`config.mk`:
```
export PLATFORM = asap7
export DESIGN_NAME = bcd_time_loader
export DESIGN_NICKNAME = d
export VERILOG_FILES = /design/src/rtl/bcd_time_loader.sv
export SDC_FILE = /design/constraint.sdc
export NUM_CORES = 1
export LEC_CHECK = 0
export ABC_AREA = 1
export BUFFER_PORTS_ARGS = -buffer_cell BUFx2_ASAP7_75t_R
export CAP_MARGIN = 10
export CORE_MARGIN = 2
export CORE_UTILIZATION = 40
export CORNER = BC
export DETAILED_ROUTE_END_ITERATION = 6
export PLACE_DENSITY_LB_ADDON = 0.1
export SLEW_MARGIN = 10
export SYNTH_ARGS = -nofsm -noshare
export SYNTH_HDL_FRONTEND = slang
export SYNTH_SLANG_ARGS = --single-unit
```
`constraint.sdc`:
```
# times in ps, capacitances in fF
create_clock -name clk -period 660 [get_ports clk]
set_input_delay 0 -clock clk [delete_from_list [all_inputs] [get_ports clk]]
set_output_delay 0 -clock clk [all_outputs]
set_load 3 [all_outputs]
```
`src/rtl/bcd_time_loader.sv`:
```
// Keypad-loaded MM:SS BCD countdown timer. Digits shift in from the right while idle
// or paused, then count down once per 1 Hz tick under start/stop control.
module bcd_time_loader #(
  parameter logic [3:0] SEC_TENS_MAX = 4'd5,
  parameter logic [3:0] DIGIT_MAX    = 4'd9
) (
  input  logic       clk,
  input  logic       clearn,
  input  logic       load,
  input  logic [3:0] digit,
  input  logic       pgt_1hz,
  input  logic       start,
  input  logic       stop,
  output logic [3:0] min_tens,
  output logic [3:0] min_ones,
  output logic [3:0] sec_tens,
  output logic [3:0] sec_ones,
  output logic       running,
  output logic       done,
  output logic       zero
);

  localparam logic [1:0] S_IDLE  = 2'd0;
  localparam logic [1:0] S_RUN   = 2'd1;
  localparam logic [1:0] S_PAUSE = 2'd2;
  localparam logic [1:0] S_DONE  = 2'd3;

  logic [1:0] state_q, state_d;
  logic [3:0] min_tens_q, min_tens_d;
  logic [3:0] min_ones_q, min_ones_d;
  logic [3:0] sec_tens_q, sec_tens_d;
  logic [3:0] sec_ones_q, sec_ones_d;

  logic load_q, tick_q, start_q, stop_q;
  logic load_p, tick_p, start_p, stop_p;

  logic [3:0] dec_min_tens, dec_min_ones, dec_sec_tens, dec_sec_ones;
  logic       cur_zero, dec_zero, digit_ok;

  always_comb begin
    load_p  = load    & ~load_q;
    tick_p  = pgt_1hz & ~tick_q;
    start_p = start   & ~start_q;
    stop_p  = stop    & ~stop_q;
  end

  assign digit_ok = (digit <= DIGIT_MAX);
  assign cur_zero = (min_tens_q == 4'd0) && (min_ones_q == 4'd0) &&
                    (sec_tens_q == 4'd0) && (sec_ones_q == 4'd0);

  // One-second BCD decrement with borrow rippling from seconds into minutes.
  always_comb begin
    dec_min_tens = min_tens_q;
    dec_min_ones = min_ones_q;
    dec_sec_tens = sec_tens_q;
    dec_sec_ones = sec_ones_q;
    if (sec_ones_q != 4'd0) begin
      dec_sec_ones = sec_ones_q - 4'd1;
    end else begin
      dec_sec_ones = 4'd9;
      if (sec_tens_q != 4'd0) begin
        dec_sec_tens = sec_tens_q - 4'd1;
      end else begin
        dec_sec_tens = SEC_TENS_MAX;
        if (min_ones_q != 4'd0) begin
          dec_min_ones = min_ones_q - 4'd1;
        end else begin
          dec_min_ones = 4'd9;
          dec_min_tens = min_tens_q - 4'd1;
        end
      end
    end
  end

  assign dec_zero = (dec_min_tens == 4'd0) && (dec_min_ones == 4'd0) &&
                    (dec_sec_tens == 4'd0) && (dec_sec_ones == 4'd0);

  always_comb begin
    state_d    = state_q;
    min_tens_d = min_tens_q;
    min_ones_d = min_ones_q;
    sec_tens_d = sec_tens_q;
    sec_ones_d = sec_ones_q;
    case (state_q)
      S_IDLE, S_PAUSE: begin
        if (stop_p) begin
          min_tens_d = '0;
          min_ones_d = '0;
          sec_tens_d = '0;
          sec_ones_d = '0;
          state_d    = S_IDLE;
        end else if (start_p) begin
          if (!cur_zero) state_d = S_RUN;
        end else if (load_p && digit_ok) begin
          min_tens_d = min_ones_q;
          min_ones_d = sec_tens_q;
          sec_tens_d = sec_ones_q;
          sec_ones_d = digit;
        end
      end
      S_RUN: begin
        if (stop_p) begin
          state_d = S_PAUSE;
        end else if (tick_p) begin
          min_tens_d = dec_min_tens;
          min_ones_d = dec_min_ones;
          sec_tens_d = dec_sec_tens;
          sec_ones_d = dec_sec_ones;
          if (dec_zero) state_d = S_DONE;
        end
      end
      S_DONE: begin
        if (stop_p || start_p) state_d = S_IDLE;
      end
      default: state_d = S_IDLE;
    endcase
  end

  always_ff @(posedge clk or negedge clearn) begin
    if (!clearn) begin
      state_q    <= S_IDLE;
      min_tens_q <= '0;
      min_ones_q <= '0;
      sec_tens_q <= '0;
      sec_ones_q <= '0;
      load_q     <= 1'b0;
      tick_q     <= 1'b0;
      start_q    <= 1'b0;
      stop_q     <= 1'b0;
    end else begin
      state_q    <= state_d;
      min_tens_q <= min_tens_d;
      min_ones_q <= min_ones_d;
      sec_tens_q <= sec_tens_d;
      sec_ones_q <= sec_ones_d;
      load_q     <= load;
      tick_q     <= pgt_1hz;
      start_q    <= start;
      stop_q     <= stop;
    end
  end

  assign min_tens = min_tens_q;
  assign min_ones = min_ones_q;
  assign sec_tens = sec_tens_q;
  assign sec_ones = sec_ones_q;
  assign running  = (state_q == S_RUN);
  assign done     = (state_q == S_DONE);
  assign zero     = cur_zero;

endmodule

```
`asap7_excerpts/config.mk`:
```
# Some lines of asap7/config.mk
# The design's config.mk overrides what is set with ?=.
export DONT_USE_CELLS          = *x1p*_ASAP7* *xp*_ASAP7*
export DONT_USE_CELLS          += SDF* ICG*
export MIN_ROUTING_LAYER       ?= M2
export MIN_CLK_ROUTING_LAYER   ?= M4
export MAX_ROUTING_LAYER       ?= M7
```
`asap7_excerpts/tech.lef`:
```
# Some lines of asap7/lef/asap7_tech_1x_201209.lef
LAYER M2
  TYPE ROUTING ;
  DIRECTION HORIZONTAL ;
  WIDTH 0.018 ;
  PITCH 0.045 0.036 ;
END M2
LAYER M3
  TYPE ROUTING ;
  DIRECTION VERTICAL ;
  PITCH 0.036 ;
  WIDTH 0.018 ;
END M3
LAYER M4
  TYPE ROUTING ;
  DIRECTION HORIZONTAL ;
  PITCH 0.048 ;
  WIDTH 0.024 ;
END M4
LAYER M5
  TYPE ROUTING ;
  DIRECTION VERTICAL ;
  PITCH 0.048 ;
  WIDTH 0.024 ;
END M5
LAYER M6
  TYPE ROUTING ;
  DIRECTION HORIZONTAL ;
  PITCH 0.064 ;
  WIDTH 0.032 ;
END M6
LAYER M7
  TYPE ROUTING ;
  DIRECTION VERTICAL ;
  PITCH 0.064 ;
  WIDTH 0.032 ;
  TYPE ROUTING ;
  DIRECTION VERTICAL ;
END M7
# Some lines of asap7/lef/asap7sc7p5t_28_R_1x_220121a.lef
SITE asap7sc7p5t
  CLASS CORE ;
  SIZE 0.054 BY 0.270 ;
END asap7sc7p5t
```
`asap7_excerpts/setRC.tcl`:
```
# Some lines of asap7/setRC.tcl
# Resistance in kohm and capacitance in fF, per um of wire. Final timing uses extracted values instead.
set_layer_rc -layer M2 -resistance 4.62311E-02 -capacitance 1.84542E-01
set_layer_rc -layer M3 -resistance 3.63251E-02 -capacitance 1.53955E-01
set_layer_rc -layer M4 -resistance 2.03083E-02 -capacitance 1.89434E-01
set_layer_rc -layer M5 -resistance 1.93005E-02 -capacitance 1.71593E-01
set_layer_rc -layer M6 -resistance 1.18619E-02 -capacitance 1.76146E-01
set_layer_rc -layer M7 -resistance 1.25311E-02 -capacitance 1.47030E-01
set_wire_rc -signal -resistance 3.23151E-02 -capacitance 1.73323E-01
set_wire_rc -clock -resistance 5.13971E-02 -capacitance 1.44549E-01
```
`asap7_excerpts/cells.lib`:
```
/* Parts of the Liberty data used for synthesis and timing (excerpt, values as in the source).
   Cells: for some kinds of gate, the type with the most instances after synthesis (run 1). It also
   covers part of the worst setup path after layout (run 1). Delay tables are given for some arcs of
   that path, cut to the rows and columns near its slews and loads. Where several tables fit an
   arc's edges, the slowest sets its delay; tables that set no delay on this path are left out. The
   other tables are samples, cut to their first index points. Units and nominal conditions, the same
   in each file, are given once. Everything else is left out. */
/* asap7/lib/NLDM/asap7sc7p5t_AO_RVT_FF_nldm_211120.lib.gz */
library (asap7sc7p5t_AO_RVT_FF_nldm_211120) {
  delay_model : table_lookup;
  capacitive_load_unit (1,ff);
  leakage_power_unit : "1pW";
  time_unit : "1ps";
  voltage_unit : "1V";
  nom_temperature : 0;
  nom_voltage : 0.77;
  operating_conditions (PVT_0P77V_0C) {
    process : 1;
    temperature : 0;
    voltage : 0.77;
  }
  lu_table_template (delay_template_7x7_x1) {
    variable_1 : input_net_transition;
    variable_2 : total_output_net_capacitance;
  }
  cell (AO21x1_ASAP7_75t_R) {
    area : 0.08748;
    leakage_power () {
      value : 82.0151;
    }
    pin (Y) {
      direction : output;
      function : "(A1 * A2) + (B)";
      max_capacitance : 46.08;
      timing () {
        related_pin : "A1";
        timing_sense : positive_unate;
        timing_type : combinational;
        cell_fall (delay_template_7x7_x1) {
          index_1 ("5, 10, 20");
          index_2 ("0.72, 1.44");
          values ( \
            "14.2571, 16.4411", \
            "15.7496, 17.9323", \
            "18.6259, 20.8265" \
          );
        }
      }
    }
    pin (A1) {
      direction : input;
      capacitance : 0.620008;
    }
    pin (A2) {
      direction : input;
      capacitance : 0.634173;
    }
    pin (B) {
      direction : input;
      capacitance : 0.634463;
    }
  }
}
/* asap7/lib/NLDM/asap7sc7p5t_INVBUF_RVT_FF_nldm_220122.lib.gz */
library (asap7sc7p5t_INVBUF_RVT_FF_nldm_211120) {
  lu_table_template (delay_template_7x7_x1) {
    variable_1 : input_net_transition;
    variable_2 : total_output_net_capacitance;
  }
  cell (INVx1_ASAP7_75t_R) {
    area : 0.04374;
    leakage_power () {
      value : 32.6162;
    }
    pin (Y) {
      direction : output;
      function : "!A";
      max_capacitance : 46.08;
      timing () {
        related_pin : "A";
        timing_sense : negative_unate;
        timing_type : combinational;
        cell_rise (delay_template_7x7_x1) {
          index_1 ("5, 10, 20, 40, 80, 160, 320");
          index_2 ("0.72, 1.44, 2.88, 5.76, 11.52, 23.04");
          values ( \
            "5.14806, 7.10554, 10.9386, 18.4988, 33.611, 63.8098", \
            "6.61307, 8.77241, 12.5882, 20.1878, 35.2695, 65.3812", \
            "8.68634, 11.5546, 16.0743, 23.6779, 38.7117, 68.7532", \
            "11.5826, 15.3862, 21.4407, 30.6086, 45.8807, 76.0423", \
            "15.5679, 20.7902, 28.861, 41.2033, 59.6935, 89.9615", \
            "21.3729, 28.3053, 39.0587, 55.8996, 80.5968, 117.616", \
            "30.1036, 39.2435, 53.6985, 75.924, 109.691, 159.007" \
          );
        }
      }
    }
    pin (A) {
      direction : input;
      capacitance : 0.683716;
    }
  }
}
/* asap7/lib/NLDM/asap7sc7p5t_OA_RVT_FF_nldm_211120.lib.gz */
library (asap7sc7p5t_OA_RVT_FF_nldm_211120) {
  lu_table_template (delay_template_7x7_x1) {
    variable_1 : input_net_transition;
    variable_2 : total_output_net_capacitance;
  }
  cell (OA22x2_ASAP7_75t_R) {
    area : 0.1458;
    pin (Y) {
      direction : output;
      function : "(A1 * B1) + (A1 * B2) + (A2 * B1) + (A2 * B2)";
      max_capacitance : 92.16;
      timing () {
        related_pin : "B1";
        timing_sense : positive_unate;
        timing_type : combinational;
        when : "(A1 * !A2 * !B2)";
        cell_rise (delay_template_7x7_x1) {
          index_1 ("5, 10, 20");
          index_2 ("1.44, 2.88");
          values ( \
            "16.8608, 19.4098", \
            "17.8633, 20.4267", \
            "19.8307, 22.3707" \
          );
        }
      }
    }
    pin (A1) {
      direction : input;
      capacitance : 0.610814;
    }
    pin (A2) {
      direction : input;
      capacitance : 0.649591;
    }
    pin (B1) {
      direction : input;
      capacitance : 0.563203;
    }
    pin (B2) {
      direction : input;
      capacitance : 0.618206;
    }
  }
}
/* asap7/lib/NLDM/asap7sc7p5t_SIMPLE_RVT_FF_nldm_211120.lib.gz */
library (asap7sc7p5t_SIMPLE_RVT_FF_nldm_250407) {
  lu_table_template (delay_template_7x7) {
    variable_1 : input_net_transition;
    variable_2 : total_output_net_capacitance;
  }
  power_lut_template (power_template_7x7) {
    variable_1 : input_transition_time;
    variable_2 : total_output_net_capacitance;
  }
  cell (NAND2x1_ASAP7_75t_R) {
    area : 0.08748;
    cell_leakage_power : 73.0228;
    leakage_power () {
      value : 73.0228;
    }
    pin (Y) {
      direction : output;
      function : "(!A) + (!B)";
      max_capacitance : 46.08;
    }
    pin (A) {
      direction : input;
      capacitance : 1.07898;
    }
    pin (B) {
      direction : input;
      capacitance : 1.08055;
    }
  }
  cell (NOR2x1_ASAP7_75t_R) {
    area : 0.08748;
    cell_leakage_power : 45.8729;
    leakage_power () {
      value : 45.8729;
    }
    pin (Y) {
      direction : output;
      function : "(!A * !B)";
      max_capacitance : 46.08;
      timing () {
        related_pin : "A";
        timing_sense : negative_unate;
        timing_type : combinational;
        cell_fall (delay_template_7x7) {
          index_1 ("5, 10, 20, 40");
          index_2 ("1.44, 2.88, 5.76, 11.52, 23.04");
          values ( \
            "8.75091, 12.1944, 18.948, 32.341, 59.0431", \
            "10.2766, 13.7406, 20.5226, 33.9263, 60.629", \
            "13.0528, 16.8839, 23.7075, 37.1277, 63.8568", \
            "16.8677, 21.8466, 29.9675, 43.6113, 70.3589" \
          );
        }
      }
      timing () {
        related_pin : "B";
        timing_sense : negative_unate;
        timing_type : combinational;
        cell_rise (delay_template_7x7) {
          index_1 ("10, 20, 40");
          index_2 ("0.72, 1.44, 2.88");
          values ( \
            "7.35075, 9.4301, 13.2457", \
            "9.11875, 11.9025, 16.3684", \
            "11.4874, 15.1058, 20.9371" \
          );
        }
      }
      internal_power () {
        related_pin : "B";
        rise_power (power_template_7x7) {
          index_1 ("5, 10, 20");
          index_2 ("0.72, 1.44");
          values ( \
            "0.582777, 0.596245", \
            "0.567803, 0.578972", \
            "0.565157, 0.570824" \
          );
        }
      }
    }
    pin (A) {
      direction : input;
      capacitance : 1.08944;
    }
    pin (B) {
      direction : input;
      capacitance : 1.10419;
    }
  }
}
/* asap7/lib/NLDM/asap7sc7p5t_SEQ_RVT_FF_nldm_220123.lib */
library (asap7sc7p5t_SEQ_RVT_FF_nldm_220123) {
  lu_table_template (delay_template_7x7) {
    variable_1 : input_net_transition;
    variable_2 : total_output_net_capacitance;
  }
  power_lut_template (passive_power_template_7x1) {
    variable_1 : input_transition_time;
  }
  cell (DFFASRHQNx1_ASAP7_75t_R) {
    area : 0.37908;
    leakage_power () {
      value : 190.671;
    }
    pin (QN) {
      direction : output;
      function : "IQN";
      max_capacitance : 46.08;
      timing () {
        related_pin : "CLK";
        timing_sense : non_unate;
        timing_type : rising_edge;
        cell_fall (delay_template_7x7) {
          index_1 ("20, 40");
          index_2 ("2.88, 5.76");
          values ( \
            "51.0991, 60.73", \
            "55.2367, 64.8754" \
          );
        }
      }
    }
    pin (CLK) {
      direction : input;
      capacitance : 0.503152;
      internal_power () {
        when : "(!D * !RESETN * !SETN * !QN)";
        rise_power (passive_power_template_7x1) {
          index_1 ("5, 10, 20");
          values ( \
            "0.3345, 0.32966, 0.324972" \
          );
        }
      }
    }
    pin (D) {
      direction : input;
      capacitance : 0.623429;
    }
    pin (RESETN) {
      direction : input;
      capacitance : 0.802909;
    }
    pin (SETN) {
      direction : input;
      capacitance : 1.16446;
    }
    ff (IQN,IQNN) {
      clear : "!SETN";
      clocked_on : "CLK";
      next_state : "!D";
      preset : "!RESETN";
    }
  }
}
```
Use of the excerpt's cells after synthesis (run 1)
Cells by type
  INVx1: number 36, total area 1.575 µm²
  NOR2x1: number 30, total area 2.624 µm²
  DFFASRHQNx1: number 22, total area 8.340 µm²
  NAND2x1: number 21, total area 1.837 µm²
  AO21x1: number 20, total area 1.750 µm²
  OA22x2: number 8, total area 1.166 µm²
  types not in the excerpt (22): number 84, total area 9.856 µm²
  all cells: number 221, total area 27.148 µm²

Cell delays on the worst setup path of the routed design (run 1)
Extracted parasitics: loads include the wires, and delays are computed at the effective capacitance, not at the whole load.
Start of the path
  path type: register -> register
  clock arrival at the launching flip-flop: 34.7 ps
Arcs
  DFFASRHQNx1: timing arc CLK to QN, edge in and out rise to fall, wire delay to the input 0.0 ps, input slew 26.9 ps, fanout 5, load capacitance 4.31 fF, arc delay 57.2 ps
  NOR2x1: timing arc B to Y, edge in and out fall to rise, wire delay to the input 0.1 ps, input slew 35.3 ps, fanout 2, load capacitance 2.00 fF, arc delay 16.4 ps
  NOR2x1: timing arc A to Y, edge in and out rise to fall, wire delay to the input 0.1 ps, input slew 21.7 ps, fanout 2, load capacitance 2.14 fF, arc delay 15.2 ps
  AO21x1: timing arc A1 to Y, edge in and out fall to fall, wire delay to the input 0.2 ps, input slew 17.7 ps, fanout 1, load capacitance 0.73 fF, arc delay 18.0 ps
  INVx1: timing arc A to Y, edge in and out fall to rise, wire delay to the input 0.1 ps, input slew 7.7 ps, fanout 1, load capacitance 1.13 fF, arc delay 7.1 ps
  NOR2x1: timing arc A to Y, edge in and out rise to fall, wire delay to the input 0.1 ps, input slew 9.2 ps, fanout 22, load capacitance 19.72 fF, arc delay 50.8 ps
  INVx1: timing arc A to Y, edge in and out fall to rise, wire delay to the input 3.5 ps, input slew 109.6 ps, fanout 11, load capacitance 9.96 fF, arc delay 60.8 ps
  AO21x1: timing arc B to Y, edge in and out rise to rise, wire delay to the input 2.3 ps, input slew 87.0 ps, fanout 1, load capacitance 0.59 fF, arc delay 20.3 ps
  OA22x2: timing arc B1 to Y, edge in and out rise to rise, wire delay to the input 0.0 ps, input slew 8.5 ps, fanout 1, load capacitance 0.80 fF, arc delay 16.4 ps
At the end point
  data arrival time: 303.3 ps
  data required time: 683.3 ps
  setup slack: 380.0 ps

==> flow_summary.toml, run 1 <==
[run_status]
status = "finished, final reports clean"

[grt]
grt_pass1_vias = 1917
grt_max_degree = 23
grtUsageTotal_pct = 4.87
grt-ovfl-total = 0
grt_pass1_wl_um = 959

[floorplanning]
dieArea_um2 = 150
rows = 29
fp.dieH_um = 12.2
io_pins = 29
start_util_pct = 42.5
die_w_um = 12.2
core_area_um2 = 63.8

[setup_path]
worst_path_max_delay_cell = "INVx1"
ff2ff_setup_slack_ps = 380
worstPathCellList = "NOR2x1 > NOR2x1 > AO21x1 > INVx1 > NOR2x1 > INVx1 > AO21x1 > OA22x2"
path_class = "reg2reg"
crit_path_max_incr_delay_ps = 61
path_common_cell = "NOR2x1"
rr_endpoint = "min_tens[3]"
path_max_fanout = 22
worst-r2r-cell-count = 8
critPathCaptureType = "register"
startpoint_type = "register"
crit_arrival_ps = 303
reg2reg_from = "state_q[0]"
required_ps = 683

[layout]
fin_nets = 302
num_antenna_cells = 0
final_util_pct = 51.8
synthToLayoutAreaGrowth_pct = 21.8
layout-drive-gt1-share_pct = 33.4

[timing]
period_minus_slack_ps = 280
finalCritPeriodShare_pct = 42.4
max_slew.worst_pin.slew_ps = 124
setup_viol = 0
max_freq_mhz = 3570
hold_violations = 0
slew_headroom_pct = 61.3
holdWs_ps = 5.92
finalClockSkew_ps = 3.10
setup-tns-final_ps = 0
grt_setup_unrepaired = "false"
maxSlewViolCount = 0

[routing]
finalWirelength_um = 588
wl_per_cell_um = 1.69
first_pass_iters = 4
vias = 2074
drc_errors = 0
ant_nets = 0
viasPerCell = 5.96
drt_iter0_drc = 42

[pwr]
p_per_area_nw_per_um2 = 13700
ir_drop_v = 0.00206
leakagePower_nw = 15.8

[clocking]
cts_resized = 0
htree_num_levels = 1
cts.sink_count = 22
cts_tree = "done"
root_buffer = "BUFx2"
cts_buffer_depth = 2
clk_latency_ps = 35
cts_buffers = 3
clkTransAtPathRegs_ps = 27

[placed_design]
numPortBuffers = 28
hpwl_um = 452
place.gp.congestion = 0.568

[yosys]
synth.distinct_cells = 28
synth_area_um2 = 27.1
synth-seq-cells = 22
synth_area_per_cell_um2 = 0.123
synth_seq_area_share_pct = 30.7
yosys_warnings = 1
syn_inst = 221

[job]
cap_violations = 0

[hold_path]
hold_class = "in2async"
-- power by group --
| part | switching, mW | internal, mW |
|---|---|---|
| clock network | 0.0155 | 0.00626 |
| logic | 0.181 | 0.134 |
| registers | 0.0369 | 0.0798 |
| total | 0.234 | 0.220 |
-- through the flow --
step | power, mW | instances | cell area (um2) | setup WS [ps]
after floorplan | 0.392 | 242 | 28.1 | 417
after global placement | 0.431 | 318 | 30.9 | 389
after detailed placement | 0.432 | 318 | 30.9 | 385
after CTS | 0.457 | 348 | 33.1 | 380
after global routing | 0.474 | 348 | 33.1 | 365
final | 0.453 | 348 | 33.1 | 380
-- worst max path at each step --
stage	startpoint	endpoint	depth (start not counted)
2_1_floorplan	sec_tens[0]	state_q[1]	11
3_3_place_gp	state_q[0]	min_ones[0]	8
3_5_place_dp	state_q[0]	min_tens[3]	8
4_1_cts	state_q[0]	min_tens[3]	8
5_1_grt	state_q[0]	min_tens[3]	8
6_report	state_q[0]	min_tens[3]	8
-- synth_stat cells, drive strengths merged --
library cell	instances	area, um2
AO21	20	1.75
OA21	3	0.306
DFFASRHQN	22	8.34
AO32	6	0.700
TIEHI	1	0.0437
AND4	2	0.204
OA211	1	0.117
AOI22	2	0.292
BUF	10	0.919
XOR2	6	0.962
NOR2	34	3.21
NAND2	25	2.42
AND3	3	0.262
NOR3	2	0.321
AO22	1	0.131
AOI21	9	1.05
INV	38	1.72
NAND3	5	0.802
AND2	10	0.875
XNOR2	1	0.160
OAI21	12	1.40
OA22	8	1.17
-- registers in the layout, indices dropped and copies added, names as in the netlist, 2 cells and up --
name and cells:
min_ones 4, state_q 2, min_tens 4, sec_ones 4, sec_tens 4
-- critical path: cells and delay by family, from the launching register on --
family                 cells  cell delay, ps
buffers and inverters      2              68
AND/OR/NAND/NOR            3              82
AO/OA/AOI/OAI              3              55
flip-flops                 1              57
-- cells in the final DEF (no fill, tap or decap), drive strengths merged, types with 2 or more instances in the layout --
master,n
AND2,10
DFFASRHQN,22
NAND3,5
AO32,6
BUF,58
AND4,2
XOR2,6
NAND2,25
OA22,8
OA21,3
AOI21,9
OAI21,12
INV,38
NOR3,2
AO21,20
AOI22,2
TIEHI,22
NOR2,34
AND3,3
-- metal layers --
layer  wire length [um]  global-route usage [%]
M5                   21                    1.25
M7                    0                       0
M4                   47                    1.49
M3                  283                    9.86
M6                    0                       0
M2                  235                    10.9
-- final cells by class --
type	count	area, um2
Timing Repair Buffer	55	4.01
Clock buffer	3	0.219
Multi-Input combinational cell	150	16.1
Sequential cell	22	8.34
Tie cell	22	0.962
Tap cell	58	1.69
Fill cell	374	30.8
Inverter	38	1.72
-- cell families (layout without fill, tap and decap cells) --
kind of cell / count (synthesis) / count (layout) / synth area share (%)
xor+xnor: 7 / 7 / 4.14
simple gates: 81 / 81 / 29.8
other cells: 1 / 22 / 0.161
compound gates: 62 / 62 / 25.5
buf+inv: 48 / 96 / 9.72
flops: 22 / 22 / 30.7
-- what timing repair did --
item                                    4_1_cts  5_1_grt
hold buffers                                 27        0
setup buffers                                 0        0
endpoints found under the hold margin        30        0
endpoints found under the setup margin        0        0
(Power assumes the default switching activity.)
==> inputs of run 2 (changes only) <==
--- a/config.mk
+++ b/config.mk
@@ -5,7 +5,7 @@
 export SDC_FILE = /design/constraint.sdc
 export NUM_CORES = 1
 export LEC_CHECK = 0
-export ABC_AREA = 1
+export ABC_AREA = 0
 export BUFFER_PORTS_ARGS = -buffer_cell BUFx2_ASAP7_75t_R
 export CAP_MARGIN = 10
 export CORE_MARGIN = 2
==> constraint.sdc (replaced) <==
# times in ps, capacitances in fF
create_clock -name clk -period 270 [get_ports clk]
set_input_delay 0 -clock clk [delete_from_list [all_inputs] [get_ports clk]]
set_output_delay 0 -clock clk [all_outputs]
set_load 3 [all_outputs]
==> run 2 against run 1 <==
  * Highest routed layer unchanged
  * Largest power group unchanged
  * Register-to-register slack worse by 330 ps
  * Setup slack worse by 330 ps
  * Flip-flop and latch count unchanged
  * Clock power rose to 2.7 times the previous value
  * Maximum frequency up 25%
  * Clock skew down 0.13 ps
  * Design area down 16%
  * Utilization up 2.0 points
  * Non-clock buffer count down 1
  * Sequential share of layout area up 4.9 points
  * Via count down 11%
==> flow_summary.toml, run 2 <==
[clocking]
clk_latency_ps = 36
cts.sink_count = 22
cts_buffers = 3
root_buffer = "BUFx2"
clkTransAtPathRegs_ps = 30
cts_buffer_depth = 2
htree_num_levels = 1
cts_setup_buffers = 0
cts_resized = 0
cts_tree = "done"

[yosys]
synthArstFlopShare_pct = 100
synth_seq_area_share_pct = 37.7
synth_area_per_cell_um2 = 0.138
synth_common_cells = "DFFASRHQNx1 (22), AO21x1 (19), INVx1 (19), AO32x1 (12), NAND2x1 (12)"
synth_top_cell_by_area = "DFFASRHQNx1"
synth_area_um2 = 22.1
yosys_warnings = 1
synth-main-ff-cell = "DFFASRHQNx1"
synth.distinct_cells = 34
yosys-top-cells-area = "DFFASRHQNx1 (38%), AO21x1 (7.5%), AO32x1 (6.3%)"
synth-seq-cells = 22
synth_top_area_share_pct = 37.7
syn_inst = 160
synth.most_common_cell = "DFFASRHQNx1"

[setup_path]
path_max_fanout = 15
ff2ff_setup_slack_ps = 46
required_ps = 294
crit_path_start = "state_q[0]"
rr_endpoint = "sec_tens[1]"
startpoint_type = "register"
reg2reg_from = "state_q[0]"
worstSetupEndpoint = "sec_tens[1]"
critPathCaptureType = "register"
worst-r2r-cell-count = 6
path_class = "reg2reg"
crit_arrival_ps = 248

[timing]
finalClockSkew_ps = 2.97
max_freq_mhz = 4460
maxSlewViolCount = 0
setup-tns-final_ps = 0
setup_viol = 0
max_slew.worst_pin.slew_ps = 90.9
slew_headroom_pct = 71.6
finalCritPeriodShare_pct = 83.0
period_minus_slack_ps = 224
grt_setup_unrepaired = "false"
hold_violations = 0

[layout]
fill_cells = 312
final_util_pct = 53.8
final_cell_mix = "BUFx2 (56), DFFASRHQNx1 (22), TIEHIx1 (22), INVx1 (19), AO21x1 (19)"
stdcell_count = 279
design_area_um2 = 27.7
final_common_cell = "BUFx2"
num_antenna_cells = 0
layout-drive-gt1-share_pct = 32.6
synthToLayoutAreaGrowth_pct = 25.4
fin_nets = 238

[pwr]
p_per_area_nw_per_um2 = 28000
p_int_mw = 0.394
sequentialPowerShare_pct = 32.6
power_mw = 0.778
p_sw_mw = 0.383
leakagePower_nw = 12.4
comb_power_share_pct = 59.9
p_clk_share_pct = 7.5
p_sw_share_pct = 49.3
ir_drop_v = 0.00429

[floorplanning]
dieArea_um2 = 131
core_area_um2 = 51.6
io_pins = 29
fp.dieH_um = 11.4
start_util_pct = 42.9
rows = 26
die_w_um = 11.4

[hold_path]
hold_class = "in2reg"
hp-start = "digit[1]"

[routing]
finalWirelength_um = 541
drc_errors = 0
vias = 1841
wl_per_cell_um = 1.94
viasPerCell = 6.60
drt_iter0_drc = 106
first_pass_iters = 4
ant_nets = 0

[job]
cap_violations = 0

[grt]
grtUsageTotal_pct = 4.89
grt_pass1_wl_um = 866
grt_pass1_vias = 1763
grt-ovfl-total = 0
grt_max_degree = 28

[placed_design]
place.gp.congestion = 0.566
numPortBuffers = 28
place_inst = 250
place_area_um2 = 25.6
hpwl_um = 403

[run_status]
status = "finished, final reports clean"
[run 2: changes by cell type after synthesis, moves of 5 or more]
cell     previous run  this run
AO22x1              1         7
NOR2x1             30         2
INVx1              36        19
AO32x1              6        12
XOR2x2              6         0
OA22x2              8         1
AND4x1              2         9
AND2x2             10         3
NAND2x1            21        12
OAI21x1            12         7
[run 2: cells by family after synthesis]
group                     Yosys count  share of synthesized area, %
DFF                                22                          37.7
AOI/OAI and AO/OA                  61                          31.4
other                               1                         0.198
xor gates and xnor gates            2                          1.52
and+or+nand+nor                    43                          20.6
buffers and inverters              31                          8.57
[run 2: power groups by stage]
stage	Sequential (mW)	Combinational (mW)	Clock, mW
final	0.253	0.466	0.0580
after global routing	0.258	0.488	0.0627
after CTS	0.253	0.468	0.0599
after detailed placement	0.257	0.459	0
after global placement	0.255	0.458	0
after floorplan	0.217	0.428	0
[run 2: how the worst min path moves through the flow]
stage                     slack (ps)  depth (start not counted)           to
after floorplan                  -17                          0       load_q
after global placement             2                          1       load_q
after detailed placement           2                          1       load_q
after CTS                        0.9                          4  sec_ones[1]
after global routing               1                          4  sec_ones[1]
final                              2                          4  sec_ones[1]
[run 2: metrics by stage]
stage                     setup slack, ps  hold WS (ps)
after detailed placement             52.2          2.01
after global placement               50.2          2.05
after CTS                            47.8         0.880
after floorplan                      67.0         -16.9
final                                45.9          1.55
after global routing                 38.6          1.33
[run 2: cell type report]
type | instances | area, um2 | share of cell area [%]
clock buffer | 3 | 0.219 | 0.789
clock inverter | 1 | 0.0729 | 0.263
inverter | 19 | 0.831 | 3.00
multi-input combinational | 106 | 11.8 | 42.7
sequential | 22 | 8.34 | 30.1
tap | 52 | 1.52 | 5.47
tie | 22 | 0.962 | 3.47
timing repair buffer | 54 | 3.95 | 14.2
[run 2: worst max-delay path: stages (launching register included)]
cell,delay [ps]
DFFASRHQNx1,64
INVx1,27
NAND2x1,16
BUFx3,29
AND2x2,30
AO32x1,23
AO22x1,18
[run 2: repair_timing]
item,CTS,global route
hold buffers,25,0
endpoints found under the hold margin,31,0
setup endpoints to repair,0,0
[run 2: layer usage]
metal  global-route usage (%)  part of all wire (%)  up-vias  wire, um
M7                          0                     0        -         0
M1                          -                     -      702         -
M4                       1.34                   6.5       19        35
M5                       1.35                   3.0        0        16
M3                       10.1                    49       88       266
M2                       10.8                    41     1032       222
M6                          0                     0        0         0
